`config.mk`:
```
export PLATFORM = asap7
export DESIGN_NAME = column_pingpong_buffer_flat
export DESIGN_NICKNAME = d
export VERILOG_FILES = /design/src/rtl/column_pingpong_buffer_pkg.sv /design/src/rtl/display_pkg.sv /design/src/rtl/column_pingpong_buffer_if.sv /design/src/rtl/column_bank_ram.sv /design/src/rtl/column_pingpong_buffer.sv /design/src/flat_wrapper.sv
export SDC_FILE = /design/constraint.sdc
export NUM_CORES = 1
export LEC_CHECK = 0
export BUFFER_PORTS_ARGS = -buffer_cell BUFx2_ASAP7_75t_R
export CORE_UTILIZATION = 59
export CORNER = BC
export CTS_BUF_LIST = BUFx8_ASAP7_75t_R
export DETAILED_ROUTE_END_ITERATION = 8
export GPL_TIMING_DRIVEN = 0
export MAX_ROUTING_LAYER = M5
export PLACE_DENSITY = 0.81
export SLEW_MARGIN = 20
export SYNTH_ARGS = -nofsm -noshare
export SYNTH_HDL_FRONTEND = slang
export SYNTH_HIERARCHICAL = 1
export SYNTH_MINIMUM_KEEP_SIZE = 0
export SYNTH_SLANG_ARGS = --single-unit
```
`constraint.sdc`:
```
# times in ps, capacitances in fF
create_clock -name clk_in -period 273 [get_ports clk_in]
set_input_delay 40.95 -clock clk_in [delete_from_list [all_inputs] [get_ports clk_in]]
set_output_delay 40.95 -clock clk_in [all_outputs]
set_load 3 [all_outputs]
```
`src/rtl/column_pingpong_buffer_pkg.sv`:
```
// Types local to the column ping-pong buffer.
package column_pingpong_buffer_pkg;

  localparam int UNDERRUN_W_DEFAULT = 16;

  typedef enum logic [0:0] {
    ST_FILLING = 1'b0,
    ST_FULL    = 1'b1
  } wr_state_e;

endpackage

```
`src/rtl/display_pkg.sv`:
```
// Display geometry shared by frame_manager, column_pingpong_buffer and hub75_output.
package display_pkg;

  localparam int NUM_ROWS  = 64;
  localparam int SCAN_RATE = 32;
  localparam int RGB_RES   = 9;

  typedef logic [RGB_RES-1:0] pixel_t;

endpackage

```
`src/rtl/column_pingpong_buffer_if.sv`:
```
// Write stream, swap handshake and scan-read bundle of the column ping-pong buffer.
interface column_pingpong_buffer_if
  import column_pingpong_buffer_pkg::*;
#(
  parameter int RGB_RES    = display_pkg::RGB_RES,
  parameter int SCAN_RATE  = display_pkg::SCAN_RATE,
  parameter int UNDERRUN_W = UNDERRUN_W_DEFAULT
);

  logic                         wr_valid;
  logic                         wr_ready;
  logic                         wr_first;
  logic [RGB_RES-1:0]           wr_data;
  logic                         swap_req;
  logic                         swap_ack;
  logic                         swap_stale;
  logic [$clog2(SCAN_RATE)-1:0] rd_addr;
  logic [RGB_RES-1:0]           rd_data0;
  logic [RGB_RES-1:0]           rd_data1;
  logic [UNDERRUN_W-1:0]        underrun_count;

  modport master (
    output wr_valid, wr_first, wr_data, swap_req, rd_addr,
    input  wr_ready, swap_ack, swap_stale, rd_data0, rd_data1, underrun_count
  );

  modport slave (
    input  wr_valid, wr_first, wr_data, swap_req, rd_addr,
    output wr_ready, swap_ack, swap_stale, rd_data0, rd_data1, underrun_count
  );

endinterface

```
`src/rtl/column_bank_ram.sv`:
```
// Two-bank column RAM: one write port, two registered read ports, no reset so it maps to distributed RAM.
module column_bank_ram #(
  parameter int DEPTH = 64,
  parameter int WIDTH = 9
) (
  input  logic                     clk_in,
  input  logic                     wr_en_i,
  input  logic                     wr_bank_i,
  input  logic [$clog2(DEPTH)-1:0] wr_row_i,
  input  logic [WIDTH-1:0]         wr_data_i,
  input  logic                     rd_bank_i,
  input  logic [$clog2(DEPTH)-1:0] rd_row0_i,
  input  logic [$clog2(DEPTH)-1:0] rd_row1_i,
  output logic [WIDTH-1:0]         rd_data0_o,
  output logic [WIDTH-1:0]         rd_data1_o
);

  logic [WIDTH-1:0] mem_q [2][DEPTH];
  logic [WIDTH-1:0] rd_data0_q;
  logic [WIDTH-1:0] rd_data1_q;

  always_ff @(posedge clk_in) begin
    if (wr_en_i) begin
      mem_q[wr_bank_i][wr_row_i] <= wr_data_i;
    end
    rd_data0_q <= mem_q[rd_bank_i][rd_row0_i];
    rd_data1_q <= mem_q[rd_bank_i][rd_row1_i];
  end

  assign rd_data0_o = rd_data0_q;
  assign rd_data1_o = rd_data1_q;

endmodule

```
`src/rtl/column_pingpong_buffer.sv`:
```
// Double-buffered column store: frame_manager fills one bank while hub75_output scans the other.
//
// state      | meaning
// ST_FILLING | write bank accepting beats, wr_ready=1
// ST_FULL    | write bank holds a complete column, waiting for a swap request
module column_pingpong_buffer
  import column_pingpong_buffer_pkg::*;
#(
  parameter int NUM_ROWS   = display_pkg::NUM_ROWS,
  parameter int SCAN_RATE  = display_pkg::SCAN_RATE,
  parameter int RGB_RES    = display_pkg::RGB_RES,
  parameter int UNDERRUN_W = UNDERRUN_W_DEFAULT
) (
  input logic                    clk_in,
  input logic                    rst_in,
  column_pingpong_buffer_if.slave bus
);

  localparam int ROW_W = $clog2(NUM_ROWS);

  if (NUM_ROWS != 2 * SCAN_RATE) begin : g_bad_geometry
    $error("column_pingpong_buffer: NUM_ROWS must equal 2*SCAN_RATE");
  end

  wr_state_e             state_q, state_d;
  logic [ROW_W-1:0]      wr_ptr_q, wr_ptr_d;
  logic [ROW_W-1:0]      wr_row;
  logic                  rd_bank_q, rd_bank_d;
  logic                  rd_bank_valid_q, rd_bank_valid_d;
  logic                  rd_mask_q;
  logic                  swap_ack_q, swap_ack_d;
  logic                  swap_stale_q, swap_stale_d;
  logic [UNDERRUN_W-1:0] underrun_q, underrun_d;
  logic                  wr_ready;
  logic                  wr_fire;
  logic [RGB_RES-1:0]    ram_rd0;
  logic [RGB_RES-1:0]    ram_rd1;

  assign wr_ready = rst_in && (state_q == ST_FILLING);
  assign wr_fire  = bus.wr_valid && wr_ready;

  always_ff @(posedge clk_in) begin
    if (!rst_in) begin
      state_q         <= ST_FILLING;
      wr_ptr_q        <= '0;
      rd_bank_q       <= 1'b0;
      rd_bank_valid_q <= 1'b0;
      rd_mask_q       <= 1'b0;
      swap_ack_q      <= 1'b0;
      swap_stale_q    <= 1'b0;
      underrun_q      <= '0;
    end else begin
      state_q         <= state_d;
      wr_ptr_q        <= wr_ptr_d;
      rd_bank_q       <= rd_bank_d;
      rd_bank_valid_q <= rd_bank_valid_d;
      rd_mask_q       <= rd_bank_valid_q;
      swap_ack_q      <= swap_ack_d;
      swap_stale_q    <= swap_stale_d;
      underrun_q      <= underrun_d;
    end
  end

  always_comb begin
    state_d         = state_q;
    wr_ptr_d        = wr_ptr_q;
    rd_bank_d       = rd_bank_q;
    rd_bank_valid_d = rd_bank_valid_q;
    swap_ack_d      = 1'b0;
    swap_stale_d    = 1'b0;
    underrun_d      = underrun_q;
    wr_row          = bus.wr_first ? '0 : wr_ptr_q;

    case (state_q)
      ST_FILLING: begin
        if (wr_fire) begin
          wr_ptr_d = wr_row + 1'b1;
          if (wr_row == ROW_W'(NUM_ROWS - 1)) begin
            state_d  = ST_FULL;
            wr_ptr_d = '0;
          end
        end
      end
      default: ;
    endcase

    // Swap decision uses the state at the start of the cycle, so a final beat
    // arriving together with the request still counts as an underrun.
    if (bus.swap_req) begin
      swap_ack_d = 1'b1;
      if (state_q == ST_FULL) begin
        state_d         = ST_FILLING;
        wr_ptr_d        = '0;
        rd_bank_d       = ~rd_bank_q;
        rd_bank_valid_d = 1'b1;
      end else begin
        swap_stale_d = 1'b1;
        if (underrun_q != '1) begin
          underrun_d = underrun_q + 1'b1;
        end
      end
    end
  end

  column_bank_ram #(
    .DEPTH(NUM_ROWS),
    .WIDTH(RGB_RES)
  ) u_ram (
    .clk_in     (clk_in),
    .wr_en_i    (wr_fire),
    .wr_bank_i  (~rd_bank_q),
    .wr_row_i   (wr_row),
    .wr_data_i  (bus.wr_data),
    .rd_bank_i  (rd_bank_q),
    .rd_row0_i  (ROW_W'(bus.rd_addr)),
    .rd_row1_i  (ROW_W'(bus.rd_addr) + ROW_W'(SCAN_RATE)),
    .rd_data0_o (ram_rd0),
    .rd_data1_o (ram_rd1)
  );

  assign bus.wr_ready       = wr_ready;
  assign bus.swap_ack       = swap_ack_q;
  assign bus.swap_stale     = swap_stale_q;
  assign bus.underrun_count = underrun_q;
  assign bus.rd_data0       = rd_mask_q ? ram_rd0 : '0;
  assign bus.rd_data1       = rd_mask_q ? ram_rd1 : '0;

endmodule
```
`src/flat_wrapper.sv`:
```
// flat-port wrapper written by rule: the top's interface ports become plain ports
module column_pingpong_buffer_flat import column_pingpong_buffer_pkg::*;
#(
  parameter int NUM_ROWS   = display_pkg::NUM_ROWS,
  parameter int SCAN_RATE  = display_pkg::SCAN_RATE,
  parameter int RGB_RES    = display_pkg::RGB_RES,
  parameter int UNDERRUN_W = UNDERRUN_W_DEFAULT
)
  (clk_in, rst_in, bus_wr_valid, bus_wr_first, bus_wr_data, bus_swap_req, bus_rd_addr, bus_wr_ready, bus_swap_ack, bus_swap_stale, bus_rd_data0, bus_rd_data1, bus_underrun_count);
  column_pingpong_buffer_if #(.RGB_RES(RGB_RES), .SCAN_RATE(SCAN_RATE), .UNDERRUN_W(UNDERRUN_W)) bus_i ();
  input logic clk_in;
  input logic rst_in;
  input wire logic [$bits(bus_i.wr_valid)-1:0] bus_wr_valid;
  input wire logic [$bits(bus_i.wr_first)-1:0] bus_wr_first;
  input wire logic [$bits(bus_i.wr_data)-1:0] bus_wr_data;
  input wire logic [$bits(bus_i.swap_req)-1:0] bus_swap_req;
  input wire logic [$bits(bus_i.rd_addr)-1:0] bus_rd_addr;
  output wire logic [$bits(bus_i.wr_ready)-1:0] bus_wr_ready;
  output wire logic [$bits(bus_i.swap_ack)-1:0] bus_swap_ack;
  output wire logic [$bits(bus_i.swap_stale)-1:0] bus_swap_stale;
  output wire logic [$bits(bus_i.rd_data0)-1:0] bus_rd_data0;
  output wire logic [$bits(bus_i.rd_data1)-1:0] bus_rd_data1;
  output wire logic [$bits(bus_i.underrun_count)-1:0] bus_underrun_count;
  assign bus_i.wr_valid = bus_wr_valid;
  assign bus_i.wr_first = bus_wr_first;
  assign bus_i.wr_data = bus_wr_data;
  assign bus_i.swap_req = bus_swap_req;
  assign bus_i.rd_addr = bus_rd_addr;
  assign bus_wr_ready = bus_i.wr_ready;
  assign bus_swap_ack = bus_i.swap_ack;
  assign bus_swap_stale = bus_i.swap_stale;
  assign bus_rd_data0 = bus_i.rd_data0;
  assign bus_rd_data1 = bus_i.rd_data1;
  assign bus_underrun_count = bus_i.underrun_count;
  column_pingpong_buffer #(.NUM_ROWS(NUM_ROWS), .SCAN_RATE(SCAN_RATE), .RGB_RES(RGB_RES), .UNDERRUN_W(UNDERRUN_W)) u_core (.clk_in(clk_in), .rst_in(rst_in), .bus(bus_i));
endmodule
```
==> results.sh, run 1 <==
export IMPL_status="complete, but fails checks"
export IMPL_violations="negative setup slack"
export IMPL_fin_skew_ps=7.282
export IMPL_min_period_ps=296.7
export IMPL_synth_flop_cell="DFFHQNx1"
export IMPL_cts_tree="done"
export IMPL_hpwl_mm=23.45
export IMPL_drcViolationCount=0
export IMPL_final_max_slew_viol_count=0
export IMPL_synth_area_um2=912.0
export IMPL_wl_per_cell_um=3.969
export IMPL_r2r_cells=10
export IMPL_cts_path_max_buffers=3
export IMPL_required_ps=350
export IMPL_dpl_cell_count=7846
export IMPL_whs_path_depth=5
export IMPL_rsz0062_at_grt="yes"
export IMPL_die_h_um=41.32
export IMPL_drtPass1Iterations=5
export IMPL_slowest_stage="DFFHQNx1"
export IMPL_port_buffers=44
export IMPL_drt_vias_per_instance=9.495
export IMPL_grt_max_degree=19
export IMPL_ys_types=36
export IMPL_path_max_fanout=10
export IMPL_hold_slack_ps=15.44
export IMPL_clkTransAtPathRegs_ps=12
export IMPL_hp_class="in -> reg"
export IMPL_hold_viol_final=0
export IMPL_num_vias=77610
export IMPL_fin_area_um2=985.3
export IMPL_synth_warnings=34
export IMPL_num_rows=145
export IMPL_power_density_mw_per_mm2=13610
export IMPL_antenna_cells=0
export IMPL_num_io_pins=56
export IMPL_end_kind="register"
export IMPL_floorplan_initialDensity_pct=59.34
export IMPL_grt_total_usage_pct=28.12
export IMPL_netlist_instances=7433
export IMPL_path_class="reg -> reg"
export IMPL_worst_path_largest_cell_delay_ps=43
export IMPL_routed_wl_mm=32.44
export IMPL_cp_start_kind="register"
export IMPL_avgSynthCellArea_um2=0.1227
export IMPL_final_cells=8173
export IMPL_coreArea_mm2=0.001537
export IMPL_num_nets_final=7724
export IMPL_drive_gt1_share_pct=32.43
export IMPL_layout_setup_ws_ps=-23.69
export IMPL_clock_sinks=1198
export IMPL_peakVddDrop_mv=6.513
export IMPL_place_gp_congestion=0.8487
export IMPL_grt_pass1_wl_mm=43.47
export IMPL_ys_seq_area_share_pct=38.30
export IMPL_die_w_um=41.32
export IMPL_cp_cell_sequence="INVx3 -> BUFx12f -> BUFx4f -> BUFx6f -> NAND2x1 -> OA211x2 -> OR3x1 -> AO33x2 -> OA31x2 -> OR4x1"
export IMPL_dpl_cell_area_um2=926.8
export IMPL_drv_cap=0
export IMPL_cts_made_buffers=141
export IMPL_pre_cts_ws_ps=-88.16
export IMPL_drt_initial_drc_count=2751
export IMPL_setup_violations=33
export IMPL_clkLatencyLatePin_ps=86
export IMPL_layout_common_cells="DFFHQNx1 (1194), AO21x1 (995), NOR2x1 (832)"
export IMPL_ant_nets=0
export IMPL_max_freq_mhz=3371
export IMPL_clockRootBuffer="BUFx8"
export IMPL_crit_family="compound AO/OA/AOI/OAI gates"
export IMPL_worstPathBufferInverterCount=4
export IMPL_final_common_cell="DFFHQNx1"
export IMPL_design_die_area_mm2=0.001707
export IMPL_cts_htree_levels=4
export IMPL_synth_seq_cells=1198
export IMPL_slew_headroom_pct=65.60
export IMPL_grt_pass1_vias=62660
export IMPL_p_leak_nw=695.7
export IMPL_async_flop_share_pct=0
export IMPL_grt_remaining_overflow=0
export IMPL_n_fill_cell=7741
export IMPL_tightest_slew_ps=110.1
export IMPL_post_route_period_util_pct=108.7
export IMPL_area_growth_synth_to_final_pct=8.035
export IMPL_arrival_ps=374
export IMPL_crit_cells=10
worst reg2reg max path, stage by stage (launching register included):
cell	delay (ps)
DFFHQNx1	43
INVx3	16
BUFx12f	23
BUFx4f	20
BUFx6f	20
NAND2x1	15
OA211x2	29
OR3x1	24
AO33x2	36
OA31x2	25
OR4x1	36
routing by layer:
metal | global-route usage (%) | share of wire (%) | vias up | wire (µm)
M2 | 47.64 | 28 | 40720 | 8941
M3 | 43.36 | 46 | 9415 | 14970
M4 | 9.827 | 22 | 1479 | 7089
M6 | - | 0 | 0 | 0
M5 | 4.894 | 4.4 | 0 | 1441
M7 | - | 0 | - | 0
M1 | - | - | 25990 | -
report_power, final:
part	internal (mW)	switching, mW	total, mW
clock	2.99	2.54	5.53
combinational	0.453	0.687	1.14
sequential	6.69	0.0528	6.74
area by class of cell:
type | count | area (µm²) | share of cell area [%]
multi-input combinational | 4930 | 491.3 | 49.87
sequential | 1198 | 349.4 | 35.46
buffer | 653 | 57.94 | 5.880
clock buffer | 177 | 30.97 | 3.143
inverter | 642 | 28.18 | 2.860
timing repair buffer | 131 | 12.35 | 1.253
tap | 363 | 10.59 | 1.074
clock inverter | 71 | 4.214 | 0.4276
tie | 8 | 0.3499 | 0.03551
flip-flops by register name (all words and copies together) (netlist names):
register                   cells
u_core/u_ram/rd_data0_o        9
u_core/rd_mask_q               1
u_core/rd_bank_valid_q         1
u_core/u_ram/rd_data1_o        9
u_core/wr_ptr_q                6
u_core/bus.underrun_count     16
u_core/rd_bank_q               1
u_core/bus.swap_stale          1
u_core/u_ram/mem_q          1152
u_core/state_q                 1
u_core/bus.swap_ack            1
through the flow:
stage / util [%] / TNS, ps / power, mW
2_1_floorplan: - / -357.9 / 7.712
6_report: 64.11 / -313.7 / 13.41
5_1_grt: 64.11 / -361.6 / 13.54
3_5_place_dp: 60.30 / -46228 / 8.012
4_1_cts: 63.46 / -245.2 / 13.28
3_3_place_gp: 60.30 / -43290 / 8.008
cell usage after synthesis, types with 72 or more instances:
library cell  instances  area (µm²)
AND2x2              121       10.59
AND3x1              220       19.25
AO21x1              995       87.04
AO22x1              288       37.79
AO33x2               72       10.50
BUFx2               613       44.69
DFFHQNx1           1198       349.3
INVx1               639       27.95
NAND2x1             782       68.41
NOR2x1              835       73.05
OA211x2             579       67.53
OA21x2              610       62.26
OA31x2               72       15.75
OR3x1               295       25.81
timing repair:
| action | in CTS | in global routing |
|---|---|---|
| gates resized for setup | 225 | 198 |
| endpoints found under the setup margin | 1104 | 463 |
| pin swaps | 25 | 71 |
| endpoints found under the hold margin | 105 | 0 |
| cloned | 7 | 14 |
| setup buffers | 27 | 19 |
| hold buffers | 24 | 0 |
cell families (layout without fill, tap and decap cells):
logic type | count (synthesis) | count (layout) | share of synthesized area, %
compound gates | 2624 | 2624 | 30.90
simple gates | 2294 | 2298 | 22.09
buf+inv | 1307 | 1674 | 8.549
flops | 1198 | 1198 | 38.30
xor+xnor | 8 | 8 | 0.1455
other cells | 2 | 8 | 0.009592
path summary, 6_finish.rpt:
| check | startpoint | end | slack [ps] |
|---|---|---|---|
| max | u_core/rd_bank_q | u_core/u_ram/rd_data0_o[4] | -24 |
| min | bus_wr_first | u_core/wr_ptr_q[1] | 15 |
| min reg2reg | u_core/rd_bank_valid_q | u_core/rd_mask_q | 37 |
| max reg2reg | u_core/rd_bank_q | u_core/u_ram/rd_data0_o[4] | -24 |
(Power assumes the default switching activity.)
==> run 2, diff against run 1 <==
--- a/config.mk
+++ b/config.mk
@@ -6,13 +6,13 @@
 export NUM_CORES = 1
 export LEC_CHECK = 0
 export BUFFER_PORTS_ARGS = -buffer_cell BUFx2_ASAP7_75t_R
-export CORE_UTILIZATION = 59
+export CORE_UTILIZATION = 57
 export CORNER = BC
-export CTS_BUF_LIST = BUFx8_ASAP7_75t_R
+export CTS_BUF_LIST = BUFx16f_ASAP7_75t_R
 export DETAILED_ROUTE_END_ITERATION = 8
 export GPL_TIMING_DRIVEN = 0
 export MAX_ROUTING_LAYER = M5
-export PLACE_DENSITY = 0.81
+export PLACE_DENSITY = 0.79
 export SLEW_MARGIN = 20
 export SYNTH_ARGS = -nofsm -noshare
 export SYNTH_HDL_FRONTEND = slang
==> results.sh, run 2 (synthesis gave the netlist of run 1 again) <==
export IMPL_cp_common_cell="BUFx12f"
export IMPL_antenna_cells=0
export IMPL_place_gp_congestion=0.8521
export IMPL_final_cells=8031
export IMPL_wl_per_cell_um=4.028
export IMPL_pwr_share_seq_pct=52.0
export IMPL_num_io_pins=56
export IMPL_clkPwrFrac_pct=39.1
export IMPL_grt_max_degree=27
export IMPL_power_density_mw_per_mm2=13230
export IMPL_hold_viol_final=0
export IMPL_grt_remaining_overflow=0
export IMPL_r2r_start="u_core/rd_bank_q"
export IMPL_status="complete, but fails checks"
export IMPL_max_freq_mhz=3296
export IMPL_slowest_stage="DFFHQNx1"
export IMPL_fin_area_um2=975.8
export IMPL_r2r_end="u_core/u_ram/rd_data0_o[4]"
export IMPL_hp_start="bus_wr_valid"
export IMPL_cts_made_buffers=60
export IMPL_layout_setup_ws_ps=-30.40
export IMPL_min_period_ps=303.4
export IMPL_num_rows=147
export IMPL_slew_headroom_pct=64.61
export IMPL_drt_vias_per_instance=9.496
export IMPL_dpl_cell_count=7851
export IMPL_largest_register="u_core/u_ram/mem_q"
export IMPL_layout_common_cells="DFFHQNx1 (1194), AO21x1 (995), NOR2x1 (832)"
export IMPL_drv_cap=0
export IMPL_hp_class="in -> reg"
export IMPL_clockRootBuffer="BUFx16f"
export IMPL_setup_violations=37
export IMPL_r2r_cells=12
export IMPL_worst_path_largest_cell_delay_ps=45
export IMPL_sw_frac_of_total_pct=25.61
export IMPL_num_nets_final=7632
export IMPL_violations="negative setup slack"
export IMPL_port_buffers=44
export IMPL_clock_sinks=1198
export IMPL_post_route_period_util_pct=111.1
export IMPL_fin_skew_ps=12.77
export IMPL_largest_register_ffs=1152
export IMPL_hpwl_mm=23.58
export IMPL_cp_cell_sequence="INVx3 -> BUFx12f -> BUFx12f -> BUFx12f -> BUFx12f -> BUFx12f -> NAND2x1 -> OA21x2 -> AO22x1 -> OA21x2 -> OA31x2 -> OR4x1"
export IMPL_grt_pass1_wl_mm=43.36
export IMPL_required_ps=333
export IMPL_die_w_um=42
export IMPL_final_common_cell="DFFHQNx1"
export IMPL_hold_slack_ps=14.03
export IMPL_grt_total_usage_pct=27.31
export IMPL_grt_pass1_vias=61540
export IMPL_peakVddDrop_mv=7.246
export IMPL_dpl_cell_area_um2=926.9
export IMPL_p_leak_nw=690.0
export IMPL_area_growth_synth_to_final_pct=6.989
export IMPL_floorplan_initialDensity_pct=57.51
export IMPL_final_max_slew_viol_count=0
export IMPL_tightest_slew_ps=113.2
export IMPL_clkTransAtPathRegs_ps=19
export IMPL_rsz0062_at_grt="yes"
export IMPL_die_h_um=42
export IMPL_clkLatencyLatePin_ps=79
export IMPL_path_class="reg -> reg"
export IMPL_finalSetupTns_ps=-444.2
export IMPL_drcViolationCount=0
export IMPL_drt_initial_drc_count=2542
export IMPL_cts_tree="done"
export IMPL_design_die_area_mm2=0.001764
export IMPL_pre_cts_ws_ps=-90.84
export IMPL_path_max_fanout=7
export IMPL_p_switching_mw=3.305
export IMPL_cts_path_max_buffers=3
export IMPL_holdPathEnd="u_core/wr_ptr_q[2]"
export IMPL_arrival_ps=364
export IMPL_routed_wl_mm=32.35
export IMPL_whs_path_depth=6
export IMPL_r2r_slack_ps=-30
export IMPL_drtPass1Iterations=6
export IMPL_combPwrFrac_pct=8.8
export IMPL_drive_gt1_share_pct=31.53
export IMPL_cts_htree_levels=2
export IMPL_end_kind="register"
export IMPL_ant_nets=0
export IMPL_internal_power_mw=9.601
export IMPL_coreArea_mm2=0.001586
export IMPL_num_vias=76260
export IMPL_cp_start_kind="register"
run 2: worst max path at each step:
stage	from	end	slack, ps	cells past startpoint
after floorplan	rst_in	u_core/u_ram/mem_q[1][88]	-7	12
after global placement	rst_in	u_core/u_ram/mem_q[0][107]	-88	12
after detailed placement	rst_in	u_core/u_ram/mem_q[0][125]	-91	12
after CTS	u_core/rd_bank_q	u_core/u_ram/rd_data1_o[4]	-19	10
after global routing	u_core/rd_bank_q	u_core/u_ram/rd_data1_o[4]	-29	10
final	u_core/rd_bank_q	u_core/u_ram/rd_data0_o[4]	-30	12
run 2: critical path, delay by kind of cell, from the launching register on:
kind,cells,cell delay [ps]
flip-flops,1,45
buffers and inverters,6,105
AND/OR/NAND/NOR,2,28
AO/OA/AOI/OAI,4,77
run 2: per-stage QoR:
stage | util [%] | power, mW
after floorplan | - | 7.712
after global placement | 58.44 | 8.013
after detailed placement | 58.44 | 8.017
after CTS | 61.32 | 12.79
after global routing | 61.52 | 13.00
final | 61.52 | 12.91
run 2: final cells by class:
type / count / area [µm²]
repair buffers: 130 / 12.99
clock buffers: 71 / 22.77
multi-input cells: 4931 / 491.2
clock inverters: 41 / 4.578
fillers: 8086 / 610.2
well taps: 368 / 10.73
plain buffers: 642 / 55.62
tie cells: 8 / 0.3499
inverters: 642 / 28.18
flip-flops and latches: 1198 / 349.4
run 2: what timing repair did:
action,CTS,global route
gates resized for setup,314,70
pin swaps,50,58
hold endpoints to repair,60,0
gates cloned,25,0
setup buffers,26,20
setup endpoints to repair,1095,396
hold buffers,20,0
run 2: power by group through the flow:
| stage | clock network [mW] | logic [mW] | registers [mW] |
|---|---|---|---|
| floorplan | 0 | 0.772 | 6.94 |
| global placement | 0 | 1.06 | 6.96 |
| detailed placement | 0 | 1.06 | 6.96 |
| CTS | 4.99 | 1.08 | 6.72 |
| global route | 5.17 | 1.13 | 6.71 |
| finish | 5.05 | 1.14 | 6.71 |
run 2: per-layer routing:
metal / GRT usage (%) / vias to the layer above / routed length, µm
M1: - / 25760 / -
M2: 45.25 / 40390 / 9114
M3: 41.32 / 8910 / 14740
M6: - / 0 / 0
M5: 5.399 / 0 / 1482
M7: - / - / 0
M4: 11.02 / 1214 / 7015
